<file path="src/rtl/cache_arbiter.sv">
// Shares the single cacheline memory port between I-cache and D-cache misses.
// Optional round-robin conflict resolution: define CACHE_ARB_RR_EN.
module cache_arbiter #(
  parameter int LINE_WIDTH = 256,
  parameter int ADDR_WIDTH = 32
) (
  input  logic                  clk,
  input  logic                  rst,
  input  logic                  i_read,
  input  logic [ADDR_WIDTH-1:0] i_address,
  output logic [LINE_WIDTH-1:0] i_rdata,
  output logic                  i_resp,
  input  logic                  d_read,
  input  logic                  d_write,
  input  logic [ADDR_WIDTH-1:0] d_address,
  input  logic [LINE_WIDTH-1:0] d_wdata,
  output logic [LINE_WIDTH-1:0] d_rdata,
  output logic                  d_resp,
  output logic                  pmem_read,
  output logic                  pmem_write,
  output logic [ADDR_WIDTH-1:0] pmem_address,
  output logic [LINE_WIDTH-1:0] pmem_wdata,
  input  logic [LINE_WIDTH-1:0] pmem_rdata,
  input  logic                  pmem_resp
);

  typedef enum logic [2:0] {
    IDLE,
    SERVE_I,
    SERVE_D,
    DONE_I,
    DONE_D
  } state_t;

  state_t                state_q, state_d;
  logic [ADDR_WIDTH-1:0] addr_q, addr_d;
  logic [LINE_WIDTH-1:0] wdata_q, wdata_d;
  logic [LINE_WIDTH-1:0] line_q, line_d;
  logic                  wr_q, wr_d;
  logic                  d_req;
  logic                  grant_d;

  assign d_req = d_read | d_write;

`ifdef CACHE_ARB_RR_EN
  // last_q: 0 = I served last, 1 = D served last
  logic last_q, last_d;

  always_comb begin
    grant_d = d_req & (~i_read | ~last_q);
    last_d  = last_q;
    if (state_q == IDLE && (d_req || i_read))
      last_d = grant_d;
  end

  always_ff @(posedge clk) begin
    if (rst) last_q <= 1'b0;
    else     last_q <= last_d;
  end
`else
  always_comb grant_d = d_req;
`endif

  always_comb begin
    state_d      = state_q;
    addr_d       = addr_q;
    wdata_d      = wdata_q;
    wr_d         = wr_q;
    line_d       = line_q;
    i_resp       = 1'b0;
    d_resp       = 1'b0;
    pmem_read    = 1'b0;
    pmem_write   = 1'b0;
    pmem_address = '0;
    pmem_wdata   = '0;
    unique case (state_q)
      IDLE: begin
        if (grant_d) begin
          state_d = SERVE_D;
          addr_d  = d_address;
          wdata_d = d_wdata;
          wr_d    = d_write;
        end else if (i_read) begin
          state_d = SERVE_I;
          addr_d  = i_address;
          wdata_d = d_wdata;
          wr_d    = 1'b0;
        end
      end
      SERVE_I: begin
        pmem_read    = 1'b1;
        pmem_address = addr_q;
        if (pmem_resp) begin
          line_d  = pmem_rdata;
          state_d = DONE_I;
        end
      end
      SERVE_D: begin
        pmem_read    = ~wr_q;
        pmem_write   = wr_q;
        pmem_address = addr_q;
        pmem_wdata   = wr_q ? wdata_q : '0;
        if (pmem_resp) begin
          if (!wr_q) line_d = pmem_rdata;
          state_d = DONE_D;
        end
      end
      DONE_I: begin
        i_resp  = 1'b1;
        state_d = IDLE;
      end
      DONE_D: begin
        d_resp  = 1'b1;
        state_d = IDLE;
      end
      default: state_d = IDLE;
    endcase
  end

  always_ff @(posedge clk) begin
    if (rst) begin
      state_q <= IDLE;
      addr_q  <= '0;
      wdata_q <= '0;
      wr_q    <= 1'b0;
      line_q  <= '0;
    end else begin
      state_q <= state_d;
      addr_q  <= addr_d;
      wdata_q <= wdata_d;
      wr_q    <= wr_d;
      line_q  <= line_d;
    end
  end

  assign i_rdata = line_q;
  assign d_rdata = line_q;

endmodule
</file>
<file path="config.mk">
export PLATFORM = asap7
export DESIGN_NAME = cache_arbiter
export DESIGN_NICKNAME = d
export VERILOG_FILES = /design/src/rtl/cache_arbiter.sv
export SDC_FILE = /design/constraint.sdc
export NUM_CORES = 1
export LEC_CHECK = 0
export ABC_AREA = 1
export BUFFER_PORTS_ARGS = -buffer_cell BUFx2_ASAP7_75t_R
export CAP_MARGIN = 20
export CORE_AREA = 1 1 47 47.2
export CORNER = TC
export CTS_BUF_LIST = BUFx8_ASAP7_75t_R BUFx16f_ASAP7_75t_R
export DETAILED_ROUTE_END_ITERATION = 10
export DIE_AREA = 0 0 48 48.2
export GPL_TIMING_DRIVEN = 0
export SETUP_SLACK_MARGIN = 20.0
export SYNTH_ARGS = -nofsm -noshare
export SYNTH_HDL_FRONTEND = slang
export SYNTH_SLANG_ARGS = --single-unit
export TNS_END_PERCENT = 5
</file>
<file path="constraint.sdc">
# times in ps, capacitances in fF
create_clock -name clk -period 290 [get_ports clk]
set_input_delay 14.5 -clock clk [delete_from_list [all_inputs] [get_ports clk]]
set_output_delay 14.5 -clock clk [all_outputs]
set_load 3 [all_outputs]
</file>
==> impl_metrics.env, run 1 <==
export IMPL_result_of_the_run="finished, violations left"
export IMPL_htree_levels=2
export IMPL_synth_top_cell_by_area="DFFHQNx1_ASAP7_75t_R"
export IMPL_drv_cap=0
export IMPL_total_leakage_power_nw=718
export IMPL_report_final_setup_viol=803
export IMPL_worst_setup_path_type="flop to output port"
export IMPL_flow_area_growth_from_synthesis_pct=69.2
export IMPL_rr_worst_depth=10
export IMPL_cp_num_buf_inv=5
export IMPL_grt_total_usage=0.102
export IMPL_route_m3_wl_um=10700
export IMPL_postSynthNetCount=3653
export IMPL_drt_m2_wl_um=7300
export IMPL_stage_delay_of_the_slowest_cell_on_the_critical_path_ps=55
export IMPL_finalHoldWorstSlack_ps=4.54
export IMPL_slew_violations=0
export IMPL_period_minus_slack_ps=375
export IMPL_detailed_place_hpwl_um=17300
export IMPL_critical_path_cell_count=9
export IMPL_tritoncts="built"
export IMPL_arrival_ps=361
export IMPL_m4_length_um=2540
export IMPL_worst_slew_pin_transition_ps=109
export IMPL_global_route_wire_length_before_repair_um=27200
export IMPL_power_per_cell_area_nw_per_um2=10800
export IMPL_synth_sequential_area_ratio=0.383
export IMPL_post_synth_inst_count=3071
export IMPL_regToRegEndpoint="d_rdata[239]$_SDFFE_PP0P_"
export IMPL_detailedRoute_firstPassIterationCount=4
export IMPL_placed_cell_area_um2=530
export IMPL_finalNetCount=7027
export IMPL_violated_checks="setup timing"
export IMPL_syn_mean_instance_area_um2=0.136
export IMPL_n_antenna_cell=0
export IMPL_cts_sink_count=548
export IMPL_grt_start_max_net_pins=23
export IMPL_end_kind="output port"
export IMPL_drt_first_iter_violations=606
export IMPL_postRouteWirelength_um=21900
export IMPL_overflow=0
export IMPL_final_setup_worst_slack_ps=-85.1
export IMPL_count_of_pins_on_the_block_boundary=1386
export IMPL_num_fill_cells=8823
export IMPL_ff_latch_area_um2=160
export IMPL_insertion_delay_ps=88
export IMPL_crit_path_end="pmem_wdata[204]"
export IMPL_route_vias_total=45300
export IMPL_worst_slew_margin_rel=0.658
export IMPL_rsz_0062_raised_after_global_routing="true"
export IMPL_cts_made_buffers=35
export IMPL_grt_pass1_vias=36600
export IMPL_max_clock_path_buffers=3
export IMPL_max_freq_mhz=2670
export IMPL_synth_cell_type_count=23
export IMPL_post_synth_main_area_contributors="DFFHQNx1_ASAP7_75t_R, AOI21x1_ASAP7_75t_R, NAND3x1_ASAP7_75t_R"
export IMPL_worst_setup_path_startpoint="state_q[2]$_SDFFE_PP0P_"
export IMPL_core_region_area_um2=2110
export IMPL_layout_commonest_cell="BUFx2_ASAP7_75t_R"
export IMPL_drive_above_1_share=0.665
export IMPL_via_per_inst=6.57
export IMPL_dieHeight_um=48.2
export IMPL_fin_util=0.334
export IMPL_rrSetupSlack_ps=-72
export IMPL_cp_max_fo=7
export IMPL_timing_final_crit_share=1.29
export IMPL_path_delay_family="buffers and inverters"
export IMPL_crit_path_cell_trace="BUFx6f > NAND2x2 > NOR2x2 > NAND2x2 > BUFx12f > BUFx12f > BUFx12f > NOR2x2 > BUFx6f"
export IMPL_irDropWorstVdd_uv=4780
export IMPL_clk_root_buffer_cell="BUFx16f_ASAP7_75t_R"
export IMPL_place_port_buffers=1384
export IMPL_final_hold_viols=0
export IMPL_r2r_start="state_q[2]$_SDFFE_PP0P_"
export IMPL_multi_input_comb_area_um2=201
export IMPL_final_setup_skew_ps=11.3
export IMPL_mostFrequentLayoutCells="BUFx2_ASAP7_75t_R, AOI21x1_ASAP7_75t_R, DFFHQNx1_ASAP7_75t_R, OA21x2_ASAP7_75t_R, INVx1_ASAP7_75t_R"
export IMPL_synth_top_cell_area_share=0.383
export IMPL_worstSetupStartpointType="flop"
export IMPL_required_ps=276
export IMPL_detail_route_wl_per_cell_um=3.17
export IMPL_slowest_stage="DFFHQNx1_ASAP7_75t_R"
export IMPL_synthesis_area_um2=417
export IMPL_drc=0
export IMPL_synth_ff_latch_count=548
export IMPL_initial_utilization=0.198
export IMPL_setup_tns_final_ps=-34493
export IMPL_cts_reportedPaths_clkPinSlew_ps=19
export IMPL_placementRows=170
export IMPL_ys_warnings_count=1
export IMPL_detail_route_antenna_nets=0
export IMPL_place_gp_congestion=0.653
export IMPL_timing_critical_path_mode_cell="BUFx12f_ASAP7_75t_R"
export IMPL_hold_class="primary input to flop"
export IMPL_final_design_area_no_fill_um2=705
export IMPL_design_die_area_um2=2310
export IMPL_chipWidth_um=48
[report_power, final]
group / total [mW] / internal [mW] / switching (mW)
clock network: 1.90 / 0.988 / 0.912
logic: 2.80 / 1.30 / 1.50
registers: 2.93 / 2.70 / 0.232
total: 7.63 / 4.99 / 2.64
[layer usage]
layer  vias to the layer above  track usage  share of wire
M7                           -            0       0.000091
M6                           2            0       0.000091
M5                          10       0.0346          0.059
M4                         931       0.0457           0.12
M3                        3788        0.212           0.49
M2                       24000        0.205           0.33
M1                       16600            -              -
[worst reg2reg max path, stage delays in order (launching register included)]
cell,delay (ps)
DFFHQNx1_ASAP7_75t_R,55
BUFx6f_ASAP7_75t_R,24
NAND2x2_ASAP7_75t_R,13
NOR2x2_ASAP7_75t_R,14
BUFx3_ASAP7_75t_R,26
BUFx3_ASAP7_75t_R,20
OAI21x1_ASAP7_75t_R,41
BUFx3_ASAP7_75t_R,57
BUFx2_ASAP7_75t_R,57
OAI21x1_ASAP7_75t_R,20
AOI21x1_ASAP7_75t_R,15
[synth_stat cells (all sizes together)]
cell type  number
AND3            3
OAI21         259
NAND2           7
DFFHQN        548
AOI21         549
NAND3         260
OA21          288
BUF           533
NOR2          294
AO21           33
AND2           32
NOR3            1
INV           264
[timing repair]
action / CTS / global route
gates resized for setup: 345 / 162
hold endpoints to repair: 548 / 547
gates cloned: 10 / 3
setup endpoints to repair: 829 / 837
hold buffers: 993 / 930
pin swaps: 3 / 1
setup buffers: 10 / 7
[metrics by stage]
| step | power, mW | setup WS (ps) | instances |
|---|---|---|---|
| after floorplan | 4.53 | 22.2 | 3071 |
| after global placement | 5.20 | -75.2 | 4881 |
| after detailed placement | 5.21 | -72.1 | 4881 |
| after CTS | 7.39 | -108 | 5952 |
| after global routing | 7.83 | -115 | 6892 |
| final | 7.63 | -85.1 | 6892 |
[state kept, by name, indices dropped and copies added, names as in the netlist]
| register | flops |
|---|---|
| wr_q | 1 |
| d_rdata | 256 |
| state_q | 3 |
| wdata_q | 256 |
| addr_q | 32 |
[cell families (layout without fill, tap and decap cells)]
group	after synthesis	in the layout	synth area share
flops	548	548	0.383
simple gates	597	597	0.171
compound gates	1129	1129	0.304
buf+inv	797	4192	0.142
[how the worst min path moves through the flow]
stage | startpoint | to | slack, ps | cells after the start
floorplan | pmem_resp | state_q[2]$_SDFFE_PP0P_ | 17 | 1
global placement | pmem_resp | state_q[2]$_SDFFE_PP0P_ | 40 | 2
detailed placement | pmem_resp | state_q[2]$_SDFFE_PP0P_ | 41 | 2
CTS | pmem_rdata[114] | d_rdata[114]$_SDFFE_PP0P_ | -48 | 3
global route | pmem_rdata[242] | d_rdata[242]$_SDFFE_PP0P_ | -1 | 6
finish | pmem_rdata[207] | d_rdata[207]$_SDFFE_PP0P_ | 5 | 6
[area by class of cell]
type,count,area share
well taps,426,0.0176
inverters,264,0.0165
clock inverters,15,0.00323
flip-flops and latches,548,0.227
plain buffers,533,0.0775
repair buffers,3337,0.356
multi-input cells,1726,0.284
clock buffers,43,0.0185
(Power assumes the default switching activity.)
==> inputs of run 2 (changes only) <==
Settings changed: CELL_PAD_IN_SITES_DETAIL_PLACEMENT set to 2, CELL_PAD_IN_SITES_GLOBAL_PLACEMENT set to 2, PLACE_DENSITY_LB_ADDON set to 0.1.
==> impl_metrics.env, run 2 (same netlist as run 1, synthesis figures left out) <==
export IMPL_result_of_the_run="finished, violations left"
export IMPL_violated_checks="setup timing"
export IMPL_grt_start_max_net_pins=20
export IMPL_whs_path_depth=6
export IMPL_setup_tns_final_ps=-24351
export IMPL_count_of_pins_on_the_block_boundary=1386
export IMPL_grt_total_usage=0.0996
export IMPL_grt_pass1_vias=38100
export IMPL_initial_utilization=0.198
export IMPL_core_region_area_um2=2110
export IMPL_place_port_buffers=1384
export IMPL_rr_worst_depth=10
export IMPL_n_antenna_cell=0
export IMPL_required_ps=276
export IMPL_global_route_wire_length_before_repair_um=27100
export IMPL_flow_area_growth_from_synthesis_pct=69.4
export IMPL_layout_commonest_cell="BUFx2_ASAP7_75t_R"
export IMPL_total_leakage_power_nw=712
export IMPL_timing_final_crit_share=1.30
export IMPL_fin_total_pwr_mw=7.74
export IMPL_worst_slew_pin_transition_ps=81.5
export IMPL_cts_made_buffers=39
export IMPL_dp_cells=4881
export IMPL_cts_sink_count=548
export IMPL_overflow=0
export IMPL_cp_max_fo=7
export IMPL_via_per_inst=6.23
export IMPL_final_hold_viols=0
export IMPL_insertion_delay_ps=88
export IMPL_detail_route_antenna_nets=0
export IMPL_final_setup_skew_ps=9.57
export IMPL_power_per_cell_area_nw_per_um2=11000
export IMPL_mostFrequentLayoutCells="BUFx2_ASAP7_75t_R, AOI21x1_ASAP7_75t_R, DFFHQNx1_ASAP7_75t_R, OA21x2_ASAP7_75t_R, INVx1_ASAP7_75t_R"
export IMPL_arrival_ps=362
export IMPL_post_layout_nonfiller_instances=6946
export IMPL_clk_root_buffer_cell="BUFx16f_ASAP7_75t_R"
export IMPL_hold_class="primary input to flop"
export IMPL_max_freq_mhz=2660
export IMPL_irDropWorstVdd_uv=4510
export IMPL_place_gp_congestion=0.568
export IMPL_slew_violations=0
export IMPL_period_minus_slack_ps=376
export IMPL_max_clock_path_buffers=3
export IMPL_worst_setup_path_type="flop to output port"
export IMPL_finalNetCount=7073
export IMPL_detailedRoute_firstPassIterationCount=4
export IMPL_worstSetupStartpointType="flop"
export IMPL_num_fill_cells=13100
export IMPL_placement_setup_worst_slack_ps=-39.7
export IMPL_drc=0
export IMPL_design_die_area_um2=2310
export IMPL_drt_first_iter_violations=349
export IMPL_report_final_setup_viol=764
export IMPL_cts_reportedPaths_clkPinSlew_ps=16
export IMPL_rsz_0062_raised_after_global_routing="true"
export IMPL_postRouteWirelength_um=21100
export IMPL_detailed_place_hpwl_um=16000
export IMPL_dieHeight_um=48.2
export IMPL_htree_levels=2
export IMPL_route_vias_total=43300
export IMPL_final_setup_worst_slack_ps=-86.4
export IMPL_placementRows=170
export IMPL_detail_route_wl_per_cell_um=3.04
export IMPL_drive_above_1_share=0.664
export IMPL_drv_cap=0
export IMPL_finalHoldWorstSlack_ps=5.44
export IMPL_tritoncts="built"
export IMPL_worst_slew_margin_rel=0.745
export IMPL_chipWidth_um=48
export IMPL_end_kind="output port"
[run 2: worst paths after layout]
| check | startpoint | end | slack (ps) |
|---|---|---|---|
| worst min register to register | d_rdata[92]$_SDFFE_PP0P_ | d_rdata[92]$_SDFFE_PP0P_ | 66 |
| worst min-delay path | pmem_rdata[189] | d_rdata[189]$_SDFFE_PP0P_ | 5 |
| worst max register to register | state_q[0]$_SDFFE_PP0P_ | wdata_q[25]$_SDFFE_PP0P_ | -19 |
| worst max-delay path | state_q[0]$_SDFFE_PP0P_ | pmem_wdata[152] | -86 |
[run 2: final cells by class]
class                      instances  area (um2)  share of cell area
buffer                           533        54.4              0.0770
clock inverter                    23        2.00             0.00283
timing repair buffer            3379         252               0.357
tap                              426        12.4              0.0176
inverter                         264        11.6              0.0165
clock buffer                      47        14.3              0.0203
multi-input combinational       1726         200               0.283
sequential                       548         160               0.226
[run 2: power breakdown]
part / total, mW / internal (mW) / leakage (nW) / switching [mW]
clock network: 2.04 / 1.08 / 24.4 / 0.960
registers: 2.92 / 2.70 / 123 / 0.212
logic: 2.78 / 1.31 / 564 / 1.47
total: 7.74 / 5.10 / 712 / 2.64
[run 2: critical path, cell delays in order, from the launching register on]
cell                  delay [ps]
DFFHQNx1_ASAP7_75t_R          53
BUFx6f_ASAP7_75t_R            22
NAND2x2_ASAP7_75t_R           13
NOR2x2_ASAP7_75t_R            12
NAND2x1_ASAP7_75t_R           18
BUFx6f_ASAP7_75t_R            26
BUFx16f_ASAP7_75t_R           24
BUFx3_ASAP7_75t_R             31
BUFx6f_ASAP7_75t_R            23
NOR2x1_ASAP7_75t_R            11
BUFx2_ASAP7_75t_R             27
[run 2: metal layers]
metal  GRT usage  part of all wire  vias to the layer above  wire, um
M4        0.0546             0.094                      826      1980
M5        0.0453             0.057                        6      1200
M1             -                 -                    16700         -
M7             0                 0                        -         0
M2         0.209              0.39                    23500      8170
M6             0                 0                        0         0
M3         0.184              0.46                     2207      9770
[run 2: what timing repair did]
item                                    4_1_cts  5_1_grt
setup buffers                                18        0
gates cloned                                 10        0
hold buffers                                998      969
endpoints found under the setup margin      834      835
pin swaps                                     4        0
resized for setup                           265      144
endpoints found under the hold margin       548      547
[run 2: through the flow]
stage | utilization | area [um2]
5_1_grt | 0.335 | 706
2_1_floorplan | - | 417
3_3_place_gp | 0.251 | 530
6_report | 0.335 | 706
4_1_cts | 0.299 | 631
3_5_place_dp | 0.251 | 530
==> inputs of run 3 (changes only) <==
Settings changed: ABC_CLOCK_PERIOD_IN_PS set to 290, TNS_END_PERCENT 5 to unset.
==> impl_metrics.env, run 3 (same netlist as run 1, synthesis figures left out) <==
export IMPL_route_vias_total=43500
export IMPL_finalHoldWorstSlack_ps=4.65
export IMPL_stage_delay_of_the_slowest_cell_on_the_critical_path_ps=53
export IMPL_global_route_wire_length_before_repair_um=27200
export IMPL_mostFrequentLayoutCells="BUFx2_ASAP7_75t_R, AOI21x1_ASAP7_75t_R, DFFHQNx1_ASAP7_75t_R, OA21x2_ASAP7_75t_R, INVx1_ASAP7_75t_R"
export IMPL_chipWidth_um=48
export IMPL_cts_made_buffers=39
export IMPL_flow_area_growth_from_synthesis_pct=73.8
export IMPL_detail_route_antenna_nets=0
export IMPL_worstSetupStartpointType="flop"
export IMPL_max_clock_path_buffers=3
export IMPL_cts_sink_count=548
export IMPL_placed_cell_area_um2=530
export IMPL_grt_pass1_vias=38200
export IMPL_count_of_pins_on_the_block_boundary=1386
export IMPL_via_per_inst=6.23
export IMPL_tritoncts="built"
export IMPL_required_ps=276
export IMPL_arrival_ps=357
export IMPL_power_share_sequential=0.378
export IMPL_cp_num_buf_inv=7
export IMPL_grt_total_usage=0.100
export IMPL_drv_cap=0
export IMPL_max_freq_mhz=2690
export IMPL_place_gp_congestion=0.568
export IMPL_placementRows=170
export IMPL_groute_layer_m3_usage=0.185
export IMPL_num_fill_cells=13000
export IMPL_dieHeight_um=48.2
export IMPL_grt_start_max_net_pins=20
export IMPL_postRouteWirelength_um=21300
export IMPL_clk_root_buffer_cell="BUFx16f_ASAP7_75t_R"
export IMPL_slowest_stage="DFFHQNx1_ASAP7_75t_R"
export IMPL_violated_checks="setup timing"
export IMPL_finalNetCount=7107
export IMPL_final_setup_skew_ps=10.7
export IMPL_drc=0
export IMPL_switchingPower_mw=2.69
export IMPL_dp_cells=4881
export IMPL_period_minus_slack_ps=372
export IMPL_final_setup_worst_slack_ps=-81.8
export IMPL_detail_route_wl_per_cell_um=3.05
export IMPL_grt_busiest_layer="M2"
export IMPL_htree_levels=2
export IMPL_overflow=0
export IMPL_drive_above_1_share=0.682
export IMPL_total_leakage_power_nw=758
export IMPL_drt_first_iter_violations=408
export IMPL_initial_utilization=0.198
export IMPL_detailed_place_hpwl_um=16000
export IMPL_n_antenna_cell=0
export IMPL_path_delay_family="buffers and inverters"
export IMPL_detailedRoute_firstPassIterationCount=4
export IMPL_insertion_delay_ps=88
export IMPL_layout_commonest_cell="BUFx2_ASAP7_75t_R"
export IMPL_design_die_area_um2=2310
export IMPL_internal_power_mw=5.11
export IMPL_final_hold_viols=0
export IMPL_place_port_buffers=1384
export IMPL_cts_reportedPaths_clkPinSlew_ps=16
export IMPL_report_final_setup_viol=815
export IMPL_ff_latch_area_um2=160
export IMPL_multi_input_comb_area_um2=206
export IMPL_timing_final_crit_share=1.28
export IMPL_hold_class="primary input to flop"
export IMPL_crit_path_cell_trace="BUFx6f > NAND2x2 > NOR2x2 > NAND2x1 > BUFx6f > BUFx12f > BUFx3 > BUFx12f > BUFx12f > NOR2x2 > BUFx6f"
export IMPL_core_region_area_um2=2110
export IMPL_rsz_0062_raised_after_global_routing="true"
export IMPL_p_clk_frac=0.262
export IMPL_power_per_cell_area_nw_per_um2=10800
export IMPL_end_kind="output port"
export IMPL_final_design_area_no_fill_um2=725
export IMPL_worst_slew_pin_transition_ps=83.0
export IMPL_cp_max_fo=6
export IMPL_power_switching_fraction=0.344
export IMPL_m4_usage=0.0550
export IMPL_irDropWorstVdd_uv=4490
export IMPL_grt_util_m2=0.209
export IMPL_result_of_the_run="finished, violations left"
export IMPL_worst_setup_path_type="flop to output port"
export IMPL_power_share_combinational=0.361
export IMPL_slew_violations=0
export IMPL_worst_slew_margin_rel=0.741
export IMPL_post_layout_nonfiller_instances=6980
-- run 3: changes by cell type in the layout (fill, tap and decap cells not counted), sizes merged --
| cell | change |
|---|---|
| BUF | +34 |
-- run 3: metal layers --
| metal | part of all wire | wire length, um | vias to the layer above |
|---|---|---|---|
| M1 | - | - | 16700 |
| M2 | 0.39 | 8240 | 23700 |
| M3 | 0.46 | 9890 | 2169 |
| M4 | 0.093 | 1980 | 837 |
| M5 | 0.057 | 1210 | 6 |
| M6 | 0 | 0 | 0 |
| M7 | 0 | 0 | - |
-- run 3: timing repair --
action / CTS / global route
endpoints found under the hold margin: 548 / 548
hold buffers: 999 / 964
resized for setup: 319 / 386
gates cloned: 16 / 8
pin swaps: 3 / 0
setup buffers: 26 / 16
endpoints found under the setup margin: 834 / 835
-- run 3: area by class of cell --
cell class	count	area share
clock buffer	47	0.0198
clock inverter	23	0.00276
sequential	548	0.221
tap	426	0.0171
timing repair buffer	3413	0.367
multi-input combinational	1726	0.284
buffer	533	0.0726
inverter	264	0.0161
-- run 3: worst paths after layout --
kind	slack (ps)	to	depth (start not counted)	start
max	-82	pmem_wdata[232]	11	state_q[0]$_SDFFE_PP0P_
min	5	d_rdata[189]$_SDFFE_PP0P_	6	pmem_rdata[189]
max reg2reg	-45	d_rdata[50]$_SDFFE_PP0P_	14	state_q[0]$_SDFFE_PP0P_
min reg2reg	66	d_rdata[92]$_SDFFE_PP0P_	3	d_rdata[92]$_SDFFE_PP0P_
-- run 3: power by group through the flow --
stage,combinational [mW],sequential (mW),clock [mW]
finish,2.81,2.94,2.04
global route,2.96,2.96,2.16
CTS,2.56,2.92,2.09
detailed placement,2.22,2.98,0
global placement,2.22,2.98,0
floorplan,1.57,2.96,0
-- run 3: worst reg2reg max path: cells and delay by family (launching register included) --
kind | cells | stage delay, ps
flip-flops | 1 | 53
AO/OA/AOI/OAI | 2 | 33
AND/OR/NAND/NOR | 3 | 44
buffers and inverters | 9 | 192
-- run 3: metrics by stage --
| step | TNS (ps) | setup WS (ps) | util | power, mW |
|---|---|---|---|---|
| final | -34975 | -81.8 | 0.344 | 7.80 |
| after global routing | -53157 | -107 | 0.344 | 8.07 |
| after CTS | -43493 | -97.0 | 0.302 | 7.57 |
| after detailed placement | -18474 | -39.7 | 0.251 | 5.20 |
| after global placement | -18244 | -40.3 | 0.251 | 5.19 |
| after floorplan | 0 | 22.2 | - | 4.53 |
